`config.mk`:
```
export PLATFORM = asap7
export DESIGN_NAME = mux_fifo_src_gen
export DESIGN_NICKNAME = d
export VERILOG_FILES = /design/src/rtl/mux_fifo_src_gen.sv
export SDC_FILE = /design/constraint.sdc
export NUM_CORES = 1
export LEC_CHECK = 0
export BUFFER_PORTS_ARGS = -buffer_cell BUFx2_ASAP7_75t_R
export CAP_MARGIN = 10
export CELL_PAD_IN_SITES_DETAIL_PLACEMENT = 1
export CELL_PAD_IN_SITES_GLOBAL_PLACEMENT = 1
export CORE_MARGIN = 1
export CORE_UTILIZATION = 46
export CORNER = WC
export CTS_BUF_LIST = BUFx8_ASAP7_75t_R BUFx16f_ASAP7_75t_R
export DETAILED_ROUTE_END_ITERATION = 8
export GPL_TIMING_DRIVEN = 0
export PLACE_DENSITY_LB_ADDON = 0.1
export SLEW_MARGIN = 40
export SYNTH_ARGS = -nofsm -noshare
export SYNTH_HDL_FRONTEND = slang
export SYNTH_SLANG_ARGS = --single-unit
export TNS_END_PERCENT = 100
```
`constraint.sdc`:
```
# times in ps, capacitances in fF
create_clock -name clk -period 810 [get_ports clk]
set_clock_uncertainty 10 [all_clocks]
set_input_delay 121.5 -clock clk [delete_from_list [all_inputs] [get_ports clk]]
set_output_delay 121.5 -clock clk [all_outputs]
set_load 5 [all_outputs]
```
`src/rtl/mux_fifo_src_gen.sv`:
```
// mux_fifo_src_gen
//   Upstream feeder for mux_fifo_core. It takes one transfer descriptor at a
//   time, issues word-aligned reads, and turns each returned word into one
//   src_* beat. Each beat carries the valid unit count, the first valid unit
//   and the begin/done flags. It also carries the per-command fields
//   initial_offset, last and user_info.
//
// Ports
//   clk, rst_n              clock, asynchronous active-low reset
//   flush                   synchronous abort; late read data is then drained
//   cmd_*                   descriptor handshake (src/dst address, length,
//                           last flag, sideband)
//   rd_req_*                word-aligned read request channel
//   rd_data_*               read return channel, in request order
//   src_*                   per-beat output stream toward mux_fifo_core
//   busy                    high while a command is running
module mux_fifo_src_gen #(
    parameter int unsigned DATA_WIDTH      = 32,
    parameter int unsigned DATA_UNIT       = 8,
    parameter int unsigned USER_INFO_WIDTH = 8,
    parameter int unsigned ADDR_WIDTH      = 32,
    parameter int unsigned LEN_WIDTH       = 16,
    parameter int unsigned MAX_OUTSTANDING = 4,
    localparam int unsigned OFST_WIDTH     = $clog2(DATA_WIDTH / DATA_UNIT)
) (
    input  logic                       clk,
    input  logic                       rst_n,
    input  logic                       flush,

    input  logic                       cmd_valid,
    output logic                       cmd_ready,
    input  logic [ADDR_WIDTH-1:0]      cmd_src_addr,
    input  logic [ADDR_WIDTH-1:0]      cmd_dst_addr,
    input  logic [LEN_WIDTH-1:0]       cmd_len,
    input  logic                       cmd_last,
    input  logic [USER_INFO_WIDTH-1:0] cmd_user_info,

    output logic                       rd_req_valid,
    input  logic                       rd_req_ready,
    output logic [ADDR_WIDTH-1:0]      rd_req_addr,

    input  logic                       rd_data_valid,
    output logic                       rd_data_ready,
    input  logic [DATA_WIDTH-1:0]      rd_data,

    output logic                       src_valid,
    input  logic                       src_ready,
    output logic [DATA_WIDTH-1:0]      src_data,
    output logic                       src_bgin,
    output logic                       src_done,
    output logic                       src_last,
    output logic [OFST_WIDTH:0]        src_unit_num,
    output logic [OFST_WIDTH-1:0]      src_offset,
    output logic [OFST_WIDTH-1:0]      src_initial_offset,
    output logic [USER_INFO_WIDTH-1:0] src_user_info,
    output logic                       busy
);

    localparam int unsigned N  = DATA_WIDTH / DATA_UNIT;
    localparam int unsigned UW = OFST_WIDTH + 1;
    localparam int unsigned CW = LEN_WIDTH + 1;
    localparam int unsigned SW = LEN_WIDTH + 2;
    localparam int unsigned OW = $clog2(MAX_OUTSTANDING + 1);

    localparam logic [OW-1:0]         MAX_OUT   = OW'(MAX_OUTSTANDING);
    localparam logic [UW-1:0]         N_UNITS   = UW'(N);
    localparam logic [ADDR_WIDTH-1:0] ADDR_STEP = ADDR_WIDTH'(N);

    typedef enum logic {IDLE, RUN} state_t;

    state_t                     state_q;
    logic [OFST_WIDTH-1:0]      lo_q;
    logic [OFST_WIDTH-1:0]      init_off_q;
    logic [LEN_WIDTH-1:0]       rem_q;
    logic [CW-1:0]              req_left_q;
    logic [ADDR_WIDTH-1:0]      req_addr_q;
    logic [OW-1:0]              outstanding_q;
    logic [OW-1:0]              outstanding_d;
    logic                       discard_q;
    logic                       first_q;
    logic                       last_q;
    logic [USER_INFO_WIDTH-1:0] user_q;

    logic                       src_valid_q;
    logic                       src_bgin_q;
    logic                       src_done_q;
    logic [UW-1:0]              src_unit_num_q;
    logic [OFST_WIDTH-1:0]      src_offset_q;
    logic [DATA_WIDTH-1:0]      src_data_q;

    logic                       cmd_hs;
    logic                       req_hs;
    logic                       data_hs;
    logic                       data_load;
    logic                       src_hs;

    logic [OFST_WIDTH-1:0]      cmd_lo;
    logic [SW-1:0]              cmd_sum;
    logic [CW-1:0]              cmd_beats;

    logic [OFST_WIDTH-1:0]      beat_off;
    logic [UW-1:0]              beat_avail;
    logic [UW-1:0]              beat_units;
    logic [LEN_WIDTH-1:0]       beat_rem;
    logic                       beat_done;

    // Only the in-word offset of the destination address matters here.
    logic                       unused_dst_hi;
    assign unused_dst_hi = ^cmd_dst_addr[ADDR_WIDTH-1:OFST_WIDTH];

    assign cmd_ready     = (state_q == IDLE) && (outstanding_q == '0);
    assign busy          = (state_q == RUN);
    assign rd_req_valid  = (state_q == RUN) && (req_left_q != '0) && (outstanding_q < MAX_OUT);
    assign rd_req_addr   = req_addr_q;
    assign rd_data_ready = ((state_q == RUN) && (!src_valid_q || src_ready)) || discard_q;

    assign src_valid          = src_valid_q;
    assign src_data           = src_data_q;
    assign src_bgin           = src_bgin_q;
    assign src_done           = src_done_q;
    assign src_last           = last_q;
    assign src_unit_num       = src_unit_num_q;
    assign src_offset         = src_offset_q;
    assign src_initial_offset = init_off_q;
    assign src_user_info      = user_q;

    always_comb begin
        cmd_hs    = cmd_valid && cmd_ready;
        req_hs    = rd_req_valid && rd_req_ready;
        data_hs   = rd_data_valid && rd_data_ready;
        // While draining after a flush, returned words are consumed but dropped.
        data_load = data_hs && (state_q == RUN) && !discard_q;
        src_hs    = src_valid_q && src_ready;

        cmd_lo    = cmd_src_addr[OFST_WIDTH-1:0];
        cmd_sum   = SW'(cmd_lo) + SW'(cmd_len) + SW'(N - 1);
        cmd_beats = CW'(cmd_sum >> OFST_WIDTH);

        beat_off   = first_q ? lo_q : '0;
        beat_avail = N_UNITS - UW'(beat_off);
        if (rem_q < LEN_WIDTH'(beat_avail)) begin
            beat_units = rem_q[UW-1:0];
        end else begin
            beat_units = beat_avail;
        end
        beat_rem  = rem_q - LEN_WIDTH'(beat_units);
        beat_done = (beat_rem == '0);

        outstanding_d = outstanding_q;
        if (req_hs && !data_hs) begin
            outstanding_d = outstanding_q + OW'(1);
        end else if (!req_hs && data_hs) begin
            outstanding_d = outstanding_q - OW'(1);
        end
    end

    always_ff @(posedge clk or negedge rst_n) begin
        if (!rst_n) begin
            state_q        <= IDLE;
            lo_q           <= '0;
            init_off_q     <= '0;
            rem_q          <= '0;
            req_left_q     <= '0;
            req_addr_q     <= '0;
            outstanding_q  <= '0;
            discard_q      <= 1'b0;
            first_q        <= 1'b0;
            last_q         <= 1'b0;
            user_q         <= '0;
            src_valid_q    <= 1'b0;
            src_bgin_q     <= 1'b0;
            src_done_q     <= 1'b0;
            src_unit_num_q <= '0;
            src_offset_q   <= '0;
            src_data_q     <= '0;
        end else begin
            // The counter follows the bus even during flush, so requests
            // taken in the flush cycle are still drained afterwards.
            outstanding_q <= outstanding_d;

            if (flush) begin
                state_q     <= IDLE;
                src_valid_q <= 1'b0;
                req_left_q  <= '0;
                discard_q   <= (outstanding_d != '0);
            end else begin
                if (discard_q && (outstanding_d == '0)) begin
                    discard_q <= 1'b0;
                end

                case (state_q)
                    IDLE: begin
                        if (cmd_hs) begin
                            lo_q       <= cmd_lo;
                            init_off_q <= cmd_dst_addr[OFST_WIDTH-1:0];
                            rem_q      <= cmd_len;
                            req_addr_q <= {cmd_src_addr[ADDR_WIDTH-1:OFST_WIDTH], {OFST_WIDTH{1'b0}}};
                            last_q     <= cmd_last;
                            user_q     <= cmd_user_info;
                            first_q    <= 1'b1;
                            if (cmd_len != '0) begin
                                req_left_q <= cmd_beats;
                                state_q    <= RUN;
                            end
                        end
                    end

                    RUN: begin
                        if (req_hs) begin
                            req_addr_q <= req_addr_q + ADDR_STEP;
                            req_left_q <= req_left_q - CW'(1);
                        end
                        if (data_load) begin
                            src_valid_q    <= 1'b1;
                            src_data_q     <= rd_data;
                            src_bgin_q     <= first_q;
                            src_offset_q   <= beat_off;
                            src_unit_num_q <= beat_units;
                            src_done_q     <= beat_done;
                            rem_q          <= beat_rem;
                            first_q        <= 1'b0;
                        end else if (src_hs) begin
                            src_valid_q <= 1'b0;
                            if (src_done_q) begin
                                state_q <= IDLE;
                            end
                        end
                    end

                    default: state_q <= IDLE;
                endcase
            end
        end
    end

endmodule
```
==> metrics.json, run 1 <==
{
  "synthTopCellsByArea": "DFFASRHQNx1_ASAP7_75t_R, AO21x1_ASAP7_75t_R, AND2x2_ASAP7_75t_R",
  "internal_power_uw": 539,
  "worst-slew-pin-transition_ps": 154,
  "layout-area-overhead-vs-synth_pct": 26.4,
  "endpoint_kind_of_the_worst_setup_timing_path": "primary output",
  "grt_start_max_net_pins": 43,
  "design.die.area_um2": 312,
  "final_min_period_over_clock_period": 0.923,
  "floorplan.die.width_um": 17.7,
  "report.final.setup_viol": 0,
  "global_route.usage.total": 0.116,
  "yosysSeqAreaShare": 0.409,
  "clock_insertion_delay_at_the_later_pin_of_the_skew_report_ps": 113,
  "number_of_hold_slack_violations_in_the_final_timing_report": 0,
  "top_fanout_value_on_the_critical_path": 10,
  "dp.final_hpwl_um": 2290,
  "timing.critical_path.required_ps": 679,
  "synth_top_cell_by_area": "DFFASRHQNx1_ASAP7_75t_R",
  "switching_power_uw": 375,
  "antenna_cells": 0,
  "cellPowerDensity_nw_per_um2": 6410,
  "cts_root_buf": "BUFx8_ASAP7_75t_R",
  "timing.max_cap.violations": 0,
  "routed_wirelength_um": 3030,
  "worst-endpoint-arrival_ps": 616,
  "global_route_wire_length_before_repair_um": 4680,
  "drtPass1Iterations": 4,
  "gpl_congestion": 0.553,
  "cts_repair_resize_count": 0,
  "synth_ff_type": "DFFASRHQNx1_ASAP7_75t_R",
  "routedWlPerCell_um": 2.36,
  "placementRows": 57,
  "share_clk_of_total_power": 0.211,
  "power.sequential.fraction": 0.301,
  "rsz_0062_raised_after_global_routing": "false",
  "fmax_mhz": 1340,
  "drtAntennaViolNets": 0,
  "buffer_ports.inserted": 181,
  "crit_type": "flip-flop to primary output",
  "drive_above_1_share": 0.393,
  "min-delay-path-class": "primary input to asynchronous set/reset pin",
  "cts_max_level": 4,
  "synth_top_area_frac": 0.409,
  "via_per_inst": 7.31,
  "hold_bufs_inserted_after_cts": 1,
  "drc": 0,
  "power_switching_share": 0.410,
  "ys_async_sr_fraction": 1.00,
  "cts_made_buffers": 17,
  "num-fill-cells": 1863,
  "core_um2": 240,
  "postCtsSetupRepairBufs": 0,
  "first_global_vias": 8719,
  "syn_std_cell_area_um2": 113,
  "numClockSinks": 122,
  "status": "finished clean",
  "power.leakage_uw": 1.55,
  "timing_max_transition_violations_final": 0,
  "reg2reg_setup_slack_ps": 193,
  "synth_area_per_cell_um2": 0.135,
  "power.combinational.fraction": 0.488,
  "critical_path.startpoint_type": "flip-flop",
  "dr_total_vias": 9403,
  "clock_period_minus_worst_slack_ps": 747,
  "finalHoldWorstSlack_ps": 18.9,
  "synth_cells": 834,
  "ctsLongestPathBuffers": 2,
  "top_level_ports": 215,
  "detailedRoute.firstIterationViolations": 200,
  "maxSlewHeadroom": 0.518,
  "vdd.ir_drop.worst_v": 0.00257,
  "floorplan.die.height_um": 17.7,
  "synth.lib_cells_used.distinct": 45,
  "yosys_register_bits": 122,
  "tritoncts": "done",
  "start_util": 0.470,
  "clk_pin_slew_ps": 20,
  "ys_warn_count": 1,
  "grt_overflow_total": 0,
  "layout.nets": 1289,
  "final_setup_tns_ps": 0
}
==> registers in the layout (all words and copies together), names as in the netlist <==
signal	cells
src_user_info	8
rd_req_addr	30
src_initial_offset	2
src_unit_num	3
src_data	32
rem_q	16
outstanding_q	3
req_left_q	17
src_bgin	1
src_valid	1
first_q	1
busy	1
src_offset	2
src_done	1
src_last	1
discard_q	1
lo_q	2
==> Yosys cell counts, drive strengths merged (22+ instances only) <==
master	instances
NOR2	33
BUF	61
AND4	22
AO21	90
NAND2	26
OR3	29
AND3	41
OA21	41
INV	109
DFFASRHQN	122
AND2	67
AOI21	25
==> placed cells by master, fill, tap and decap left out, types with 25 or more instances in the layout <==
| cell | n |
|---|---|
| OA21x2_ASAP7_75t_R | 41 |
| NAND2x1_ASAP7_75t_R | 26 |
| AND3x1_ASAP7_75t_R | 40 |
| TIEHIx1_ASAP7_75t_R | 122 |
| AO21x1_ASAP7_75t_R | 90 |
| NOR2x1_ASAP7_75t_R | 32 |
| INVx1_ASAP7_75t_R | 110 |
| OR3x1_ASAP7_75t_R | 29 |
| BUFx2_ASAP7_75t_R | 230 |
| DFFASRHQNx1_ASAP7_75t_R | 122 |
| AOI21x1_ASAP7_75t_R | 25 |
| AND2x2_ASAP7_75t_R | 67 |
==> cells by family (layout without fill, tap and decap cells) <==
kind of cell    Yosys count  count (layout)  share of synthesized area
simple gates            268             268                      0.225
xor+xnor                 20              20                     0.0284
buf+inv                 170             387                     0.0878
fa+ha+maj                 1               1                    0.00181
compound gates          251             251                      0.247
other cells               2             124                   0.000774
flops                   122             122                      0.409
==> routing by layer <==
layer	wire, um	track usage	up-vias
M1	-	-	3444
M2	1170	0.287	5249
M3	1450	0.226	599
M4	307	0.0272	111
M5	102	0.0306	0
M6	0	0	0
M7	0	0	-
==> power groups by stage <==
stage / Combinational [uW] / Sequential, uW / Clock [uW]
after floorplan: 350 / 270 / 0
after global placement: 442 / 277 / 0
after detailed placement: 447 / 278 / 0
after CTS: 449 / 276 / 194
after global routing: 467 / 280 / 200
final: 447 / 276 / 193
==> final cells by class <==
class,count,area [um2],area share
multi-input cells,540,56.7,0.397
flip-flops and latches,122,46.2,0.324
repair buffers,185,14.4,0.101
clock buffers,18,5.48,0.0384
tie cells,124,5.42,0.0380
plain buffers,61,5.15,0.0360
inverters,109,4.77,0.0334
well taps,114,3.32,0.0233
clock inverters,14,1.21,0.00848
==> worst paths after layout <==
kind | startpoint | end | depth (start not counted)
max reg2reg | req_left_q[0]$_DFFE_PN0P_ | rd_req_addr[9]$_DFFE_PN0P_ | 9
max | busy$_DFF_PN0_ | rd_req_valid | 7
min reg2reg | rem_q[5]$_DFFE_PN0P_ | rem_q[5]$_DFFE_PN0P_ | 1
min | rst_n | rd_req_addr[30]$_DFFE_PN0P_ | 2
max in group asynchronous | rst_n | src_data[3]$_DFFE_PN0P_ | 4
min in group clk | cmd_src_addr[31] | rd_req_addr[31]$_DFFE_PN0P_ | 3
==> worst max-delay path, cell delays in order, from the launching register on <==
cell,delay [ps]
DFFASRHQNx1_ASAP7_75t_R,85
BUFx3_ASAP7_75t_R,47
INVx1_ASAP7_75t_R,47
BUFx2_ASAP7_75t_R,72
BUFx2_ASAP7_75t_R,73
BUFx2_ASAP7_75t_R,78
AND3x1_ASAP7_75t_R,52
BUFx2_ASAP7_75t_R,43
==> stage by stage <==
stage               setup slack [ps]  total power [uW]  instance area, um2  utilization  std cells
floorplan                        221               619                 118            -        956
global route                    38.3               947                 143        0.594       1287
finish                          62.7               916                 143        0.594       1287
global placement                 144               719                 135        0.561       1251
detailed placement               142               725                 136        0.566       1254
CTS                             59.5               918                 143        0.594       1287
No activity file was read; power rests on OpenSTA's default activity.
==> run 2: changes to the inputs <==
ABC_AREA = 1   (was not set)
==> run 2 against run 1 <==
- total power rose by 6.1%
- critical path depth up 2
- first-iteration DRC count fell by 27%
- clock power barely moved
- synthesized cell count increased by 6.0%
- sequential power increased by 8.3%
==> metrics.json, run 2 <==
{
  "status": "finished clean",
  "critical-path-max-stage-delay_ps": 119,
  "global_route.usage.total": 0.108,
  "cts_root_buf": "BUFx8_ASAP7_75t_R",
  "power.combinational.fraction": 0.496,
  "share_clk_of_total_power": 0.196,
  "cts_max_level": 4,
  "clk_pin_slew_ps": 19,
  "totalPowerFinal_uw": 971,
  "maxSlewHeadroom": 0.510,
  "first_global_vias": 8539,
  "clock_period_minus_worst_slack_ps": 657,
  "numClockSinks": 122,
  "synth_cells": 884,
  "grt_overflow_total": 0,
  "tritoncts": "done",
  "top_fanout_value_on_the_critical_path": 5,
  "placementRows": 58,
  "ys_async_sr_fraction": 1.00,
  "yosysSeqAreaShare": 0.401,
  "drc": 0,
  "grt_start_max_net_pins": 45,
  "power.leakage_uw": 1.45,
  "flip_flop_count_of_the_largest_register_after_layout": 32,
  "layout.nets": 1340,
  "gpl_congestion": 0.547,
  "timing.max_cap.violations": 0,
  "reg2reg_setup_slack_ps": 183,
  "synthTopCellsByArea": "DFFASRHQNx1_ASAP7_75t_R, NOR2x1_ASAP7_75t_R, AO21x1_ASAP7_75t_R",
  "start_util": 0.467,
  "layout-area-overhead-vs-synth_pct": 26.0,
  "detailedRoute.firstIterationViolations": 147,
  "worst-endpoint-arrival_ps": 525,
  "number_of_hold_slack_violations_in_the_final_timing_report": 0,
  "crit_path_cell_trace": "NAND2x2 -> NOR2x2 -> AND3x4 -> NAND2x2 -> NOR2x1 -> NAND3x1 -> NAND2x2 -> INVx1 -> BUFx2",
  "floorplan.die.width_um": 17.8,
  "critical_path.startpoint_type": "flip-flop",
  "ctsLongestPathBuffers": 2,
  "drtAntennaViolNets": 0,
  "syn_std_cell_area_um2": 115,
  "top_level_ports": 215,
  "final_setup_tns_ps": 0,
  "drtPass1Iterations": 4,
  "worst_r2r_endpoint": "rd_req_addr[22]$_DFFE_PN0P_",
  "ys_warn_count": 1,
  "synth_ff_type": "DFFASRHQNx1_ASAP7_75t_R",
  "power.sequential.fraction": 0.308,
  "mostFrequentLayoutCells": "BUFx2_ASAP7_75t_R, INVx1_ASAP7_75t_R, DFFASRHQNx1_ASAP7_75t_R, TIEHIx1_ASAP7_75t_R, NOR2x1_ASAP7_75t_R",
  "rsz_0062_raised_after_global_routing": "false",
  "final_min_period_over_clock_period": 0.811,
  "synth_top_area_frac": 0.401,
  "internal_power_uw": 557,
  "vdd.ir_drop.worst_v": 0.00261,
  "slowest_stage_cell_on_the_critical_path": "DFFASRHQNx1_ASAP7_75t_R",
  "routed_wirelength_um": 2830,
  "worst-slew-pin-transition_ps": 157,
  "layout.cells.most_common": "BUFx2_ASAP7_75t_R",
  "buffer_ports.inserted": 182,
  "global_route_wire_length_before_repair_um": 4420,
  "via_per_inst": 6.69,
  "power_switching_share": 0.425,
  "crit_type": "flip-flop to primary output",
  "critPathLaunch": "req_left_q[0]$_DFFE_PN0P_",
  "synth_area_per_cell_um2": 0.130,
  "fmax_mhz": 1520,
  "worst-r2r-cell-count": 12,
  "r2r-start": "req_left_q[0]$_DFFE_PN0P_",
  "yosys_register_bits": 122,
  "core_um2": 247,
  "antenna_cells": 0,
  "synth_commonest_cells": "INVx1_ASAP7_75t_R, DFFASRHQNx1_ASAP7_75t_R, NOR2x1_ASAP7_75t_R",
  "timing_max_transition_violations_final": 0,
  "cellPowerDensity_nw_per_um2": 6690,
  "routedWlPerCell_um": 2.11,
  "synthMostInstantiatedCell": "INVx1_ASAP7_75t_R",
  "design.die.area_um2": 318,
  "finalHoldWorstSlack_ps": 22.4,
  "report.final.setup_viol": 0,
  "cts_made_buffers": 17,
  "min-delay-path-class": "primary input to asynchronous set/reset pin",
  "drive_above_1_share": 0.315,
  "synth.lib_cells_used.distinct": 42,
  "timing.critical_path.required_ps": 679,
  "endpoint_kind_of_the_worst_setup_timing_path": "primary output",
  "utilization": 0.588,
  "placed_cell_area_um2": 139,
  "dp.final_hpwl_um": 2170,
  "design_area_um2": 145,
  "floorplan.die.height_um": 17.8,
  "dr_total_vias": 8961,
  "switching_power_uw": 412,
  "critPathMostFrequentCell": "NAND2x2_ASAP7_75t_R",
  "postCtsSetupRepairBufs": 0,
  "clock_insertion_delay_at_the_later_pin_of_the_skew_report_ps": 113,
  "synth_top_cell_by_area": "DFFASRHQNx1_ASAP7_75t_R"
}
run 2: worst max-delay path by stage:
| stage | to | cells past startpoint |
|---|---|---|
| after CTS | rd_req_valid | 9 |
| after global placement | req_left_q[11]$_DFFE_PN0P_ | 14 |
| after detailed placement | req_left_q[11]$_DFFE_PN0P_ | 14 |
| after global routing | rd_req_valid | 9 |
| final | rd_req_valid | 9 |
| after floorplan | req_left_q[11]$_DFFE_PN0P_ | 13 |
run 2: area by class of cell:
type	instances	area [um2]
buffer	39	3.11
clock buffer	17	5.31
clock inverter	15	1.27
fill	1922	102
inverter	142	6.36
multi-input combinational	579	59.5
sequential	122	46.2
tap	116	3.38
tie	124	5.42
timing repair buffer	186	14.6
run 2: power groups by stage:
stage	Sequential (uW)	Combinational, uW	Clock, uW
2_1_floorplan	293	386	0
5_1_grt	304	505	198
4_1_cts	299	485	192
6_report	299	482	190
3_3_place_gp	301	477	0
3_5_place_dp	301	483	0
run 2: through the flow:
| stage | cells | setup slack, ps |
|---|---|---|
| after global routing | 1340 | 134 |
| final | 1340 | 153 |
| after floorplan | 1006 | 153 |
| after global placement | 1304 | 68.6 |
| after detailed placement | 1307 | 67.8 |
| after CTS | 1340 | 153 |
run 2: logic make-up (layout without fill, tap and decap cells):
logic type                 Yosys count  after routing  share of synthesized area
other                                2            124                   0.000759
AOI/OAI and AO/OA                  249            249                      0.226
and+or+nand+nor                    302            302                      0.251
buffers and inverters              181            399                     0.0821
xor gates and xnor gates            27             27                     0.0376
DFF                                122            122                      0.401
adders and majority gates            1              1                    0.00177
run 2: per-layer routing:
metal | up-vias | part of all wire | routed length (um) | track usage
M6 | 0 | 0 | 0 | 0
M4 | 117 | 0.081 | 228 | 0.0255
M7 | - | 0 | 0 | 0
M3 | 503 | 0.50 | 1420 | 0.224
M5 | 0 | 0.037 | 104 | 0.0301
M2 | 4962 | 0.38 | 1080 | 0.248
M1 | 3379 | - | - | -
run 2: what timing repair did:
action                                 4_1_cts  5_1_grt
resized for setup                            0        0
endpoints found under the hold margin       13        0
setup endpoints to repair                    0        0
hold buffers                                 1        0
run 2: worst max-delay path, delay by kind of cell (launching register included):
kind / cells / cell delay, ps
and+or+nand+nor: 7 / 230
DFF: 1 / 119
buffers and inverters: 2 / 62
==> run 3: changes to the inputs <==
CORE_UTILIZATION = 43   (was 46)
clock period = 670 ps   (was 810 ps; I/O delays follow)
==> run 3 against run 2 <==
- clock power rose by 27%
- combinational power increased by 21%
- cell area grew 0.59%
- first-iteration DRC count rose by 2.7%
- via count decreased by 0.93%
- worst setup slack worse by 120 ps
- final cell count grew 0.45%
- routed wire length is 0.25% lower
- core utilization fell by 3.5 points
- count of clock-buffer cells in the layout rose by 1
- sequential share of layout area down 0.19 points
- global-route usage is 0.64 points lower
==> metrics.json, run 3 (synthesis gave the netlist of run 2 again) <==
{
  "global_route_wire_length_before_repair_um": 4420,
  "worst-r2r-cell-count": 12,
  "layout.cells.most_common": "BUFx2_ASAP7_75t_R",
  "design_area_um2": 146,
  "grt_overflow_total": 0,
  "topRoutingLayerUsed": "M5",
  "detailedRoute.firstIterationViolations": 151,
  "layout.nets": 1342,
  "dr_wl_m4_um": 215,
  "worst-endpoint-arrival_ps": 523,
  "top_level_ports": 215,
  "hold_crit_start": "cmd_src_addr[27]",
  "cts_root_buf": "BUFx8_ASAP7_75t_R",
  "top_fanout_value_on_the_critical_path": 5,
  "gpl_congestion": 0.537,
  "final_min_period_over_clock_period": 0.945,
  "critPathMostFrequentCell": "NAND2x2_ASAP7_75t_R",
  "fmax_mhz": 1580,
  "crit_path_cell_trace": "NAND2x2 -> NOR2x2 -> AND3x4 -> NAND2x2 -> NOR2x1 -> NAND3x1 -> NAND2x2 -> INVx1 -> BUFx2",
  "via_per_inst": 6.60,
  "clk_pin_slew_ps": 19,
  "ctsLongestPathBuffers": 2,
  "worst-path-buf-inv": 2,
  "placementRows": 60,
  "clock_insertion_delay_at_the_later_pin_of_the_skew_report_ps": 112,
  "reg2reg_setup_slack_ps": 42,
  "hold_bufs_inserted_after_cts": 3,
  "start_util": 0.436,
  "r2r-start": "req_left_q[0]$_DFFE_PN0P_",
  "finalHoldWorstSlack_ps": 7.47,
  "wl_m3_um": 1400,
  "timing.max_cap.violations": 0,
  "vdd.ir_drop.worst_v": 0.00351,
  "buffer_ports.inserted": 182,
  "timing_max_transition_violations_final": 0,
  "hold_end": "rd_req_addr[27]$_DFFE_PN0P_",
  "finalNonFillerCells": 1346,
  "min-delay-path-class": "primary input to flip-flop",
  "dr_total_vias": 8878,
  "tritoncts": "done",
  "place_inst": 1311,
  "worst_r2r_endpoint": "rd_req_addr[7]$_DFFE_PN0P_",
  "cts_max_level": 4,
  "endpoint_kind_of_the_worst_setup_timing_path": "primary output",
  "clock_period_minus_worst_slack_ps": 633,
  "floorplan.die.height_um": 18.4,
  "cts_repair_resize_count": 0,
  "num-fill-cells": 2014,
  "drive_above_1_share": 0.318,
  "routed_wirelength_um": 2820,
  "critical_path.startpoint_type": "flip-flop",
  "floorplan.die.width_um": 18.4,
  "first_global_vias": 8730,
  "cellPowerDensity_nw_per_um2": 8100,
  "status": "finished clean",
  "timing.critical_path.required_ps": 560,
  "number_of_hold_slack_violations_in_the_final_timing_report": 0,
  "report.final.setup_viol": 0,
  "flip_flop_count_of_the_largest_register_after_layout": 32,
  "mostFrequentLayoutCells": "BUFx2_ASAP7_75t_R, INVx1_ASAP7_75t_R, DFFASRHQNx1_ASAP7_75t_R, TIEHIx1_ASAP7_75t_R, NOR2x1_ASAP7_75t_R",
  "routedWlPerCell_um": 2.10,
  "design.die.area_um2": 338,
  "numClockSinks": 122,
  "rsz_0062_raised_after_global_routing": "false",
  "maxSlewHeadroom": 0.512,
  "crit_type": "flip-flop to primary output",
  "worst_hold_path.num_cells": 3,
  "drtAntennaViolNets": 0,
  "core_um2": 264,
  "dp.final_hpwl_um": 2180,
  "postCtsSetupRepairBufs": 0,
  "layout-area-overhead-vs-synth_pct": 26.7,
  "wirelength_m2_um": 1090,
  "placed_cell_area_um2": 139,
  "drc": 0,
  "slowest_stage_cell_on_the_critical_path": "DFFASRHQNx1_ASAP7_75t_R",
  "antenna_cells": 0,
  "critical-path-max-stage-delay_ps": 118,
  "power.leakage_uw": 1.45,
  "drtPass1Iterations": 3,
  "grt_start_max_net_pins": 45,
  "critPathTopFamily": "simple AND/OR/NAND/NOR gates",
  "cts_made_buffers": 17,
  "global_route.usage.total": 0.102,
  "worst-slew-pin-transition_ps": 156
}
run 3: cell count changes in the layout (fill, tap and decap cells not counted), sizes merged:
cell     previous run  this run
INV               157       154
CKINVDC             0         2
BUF               242       245
run 3: worst max path at each step:
| stage | cells past startpoint | slack (ps) | start | to |
|---|---|---|---|---|
| after floorplan | 13 | 34 | cmd_len[1] | req_left_q[11]$_DFFE_PN0P_ |
| after global placement | 14 | -53 | cmd_len[1] | req_left_q[11]$_DFFE_PN0P_ |
| after detailed placement | 14 | -58 | cmd_len[1] | req_left_q[11]$_DFFE_PN0P_ |
| after CTS | 9 | 34 | req_left_q[0]$_DFFE_PN0P_ | rd_req_valid |
| after global routing | 9 | 14 | req_left_q[0]$_DFFE_PN0P_ | rd_req_valid |
| final | 9 | 37 | req_left_q[0]$_DFFE_PN0P_ | rd_req_valid |
run 3: report_power, final:
| group | internal [uW] | switching [uW] |
|---|---|---|
| clock network | 147 | 93.3 |
| logic | 245 | 335 |
| registers | 287 | 74.0 |
| total | 679 | 502 |
run 3: worst reg2reg max path, delay by kind of cell, from the launching register on:
kind            cells  stage delay [ps]
flops               1              118
compound gates      2               95
simple gates        9              297
buf+inv             1               74
run 3: per-layer routing:
| metal | up-vias | track usage |
|---|---|---|
| M7 | - | 0 |
| M6 | 0 | 0 |
| M5 | 0 | 0.0348 |
| M4 | 113 | 0.0223 |
| M3 | 471 | 0.210 |
| M2 | 4911 | 0.230 |
| M1 | 3383 | - |
run 3: area by class of cell:
type / instances / area, um2 / area share
Inverter: 142 / 6.36 / 0.0435
Clock buffer: 18 / 5.48 / 0.0375
Buffer: 39 / 3.11 / 0.0213
Tap cell: 120 / 3.50 / 0.0240
Multi-Input combinational cell: 579 / 59.5 / 0.407
Timing Repair Buffer: 188 / 14.7 / 0.100
Tie cell: 124 / 5.42 / 0.0371
Sequential cell: 122 / 46.2 / 0.317
Clock inverter: 14 / 1.81 / 0.0124
run 3: through the flow:
step / utilization / TNS, ps / total power, uW / setup slack (ps)
after detailed placement: 0.524 / -189 / 948 / -57.6
final: 0.553 / 0 / 1180 / 36.7
after global placement: 0.520 / -174 / 941 / -53.0
after CTS: 0.553 / 0 / 1190 / 34.3
after floorplan: - / 0 / 820 / 34.3
after global routing: 0.553 / 0 / 1230 / 13.5
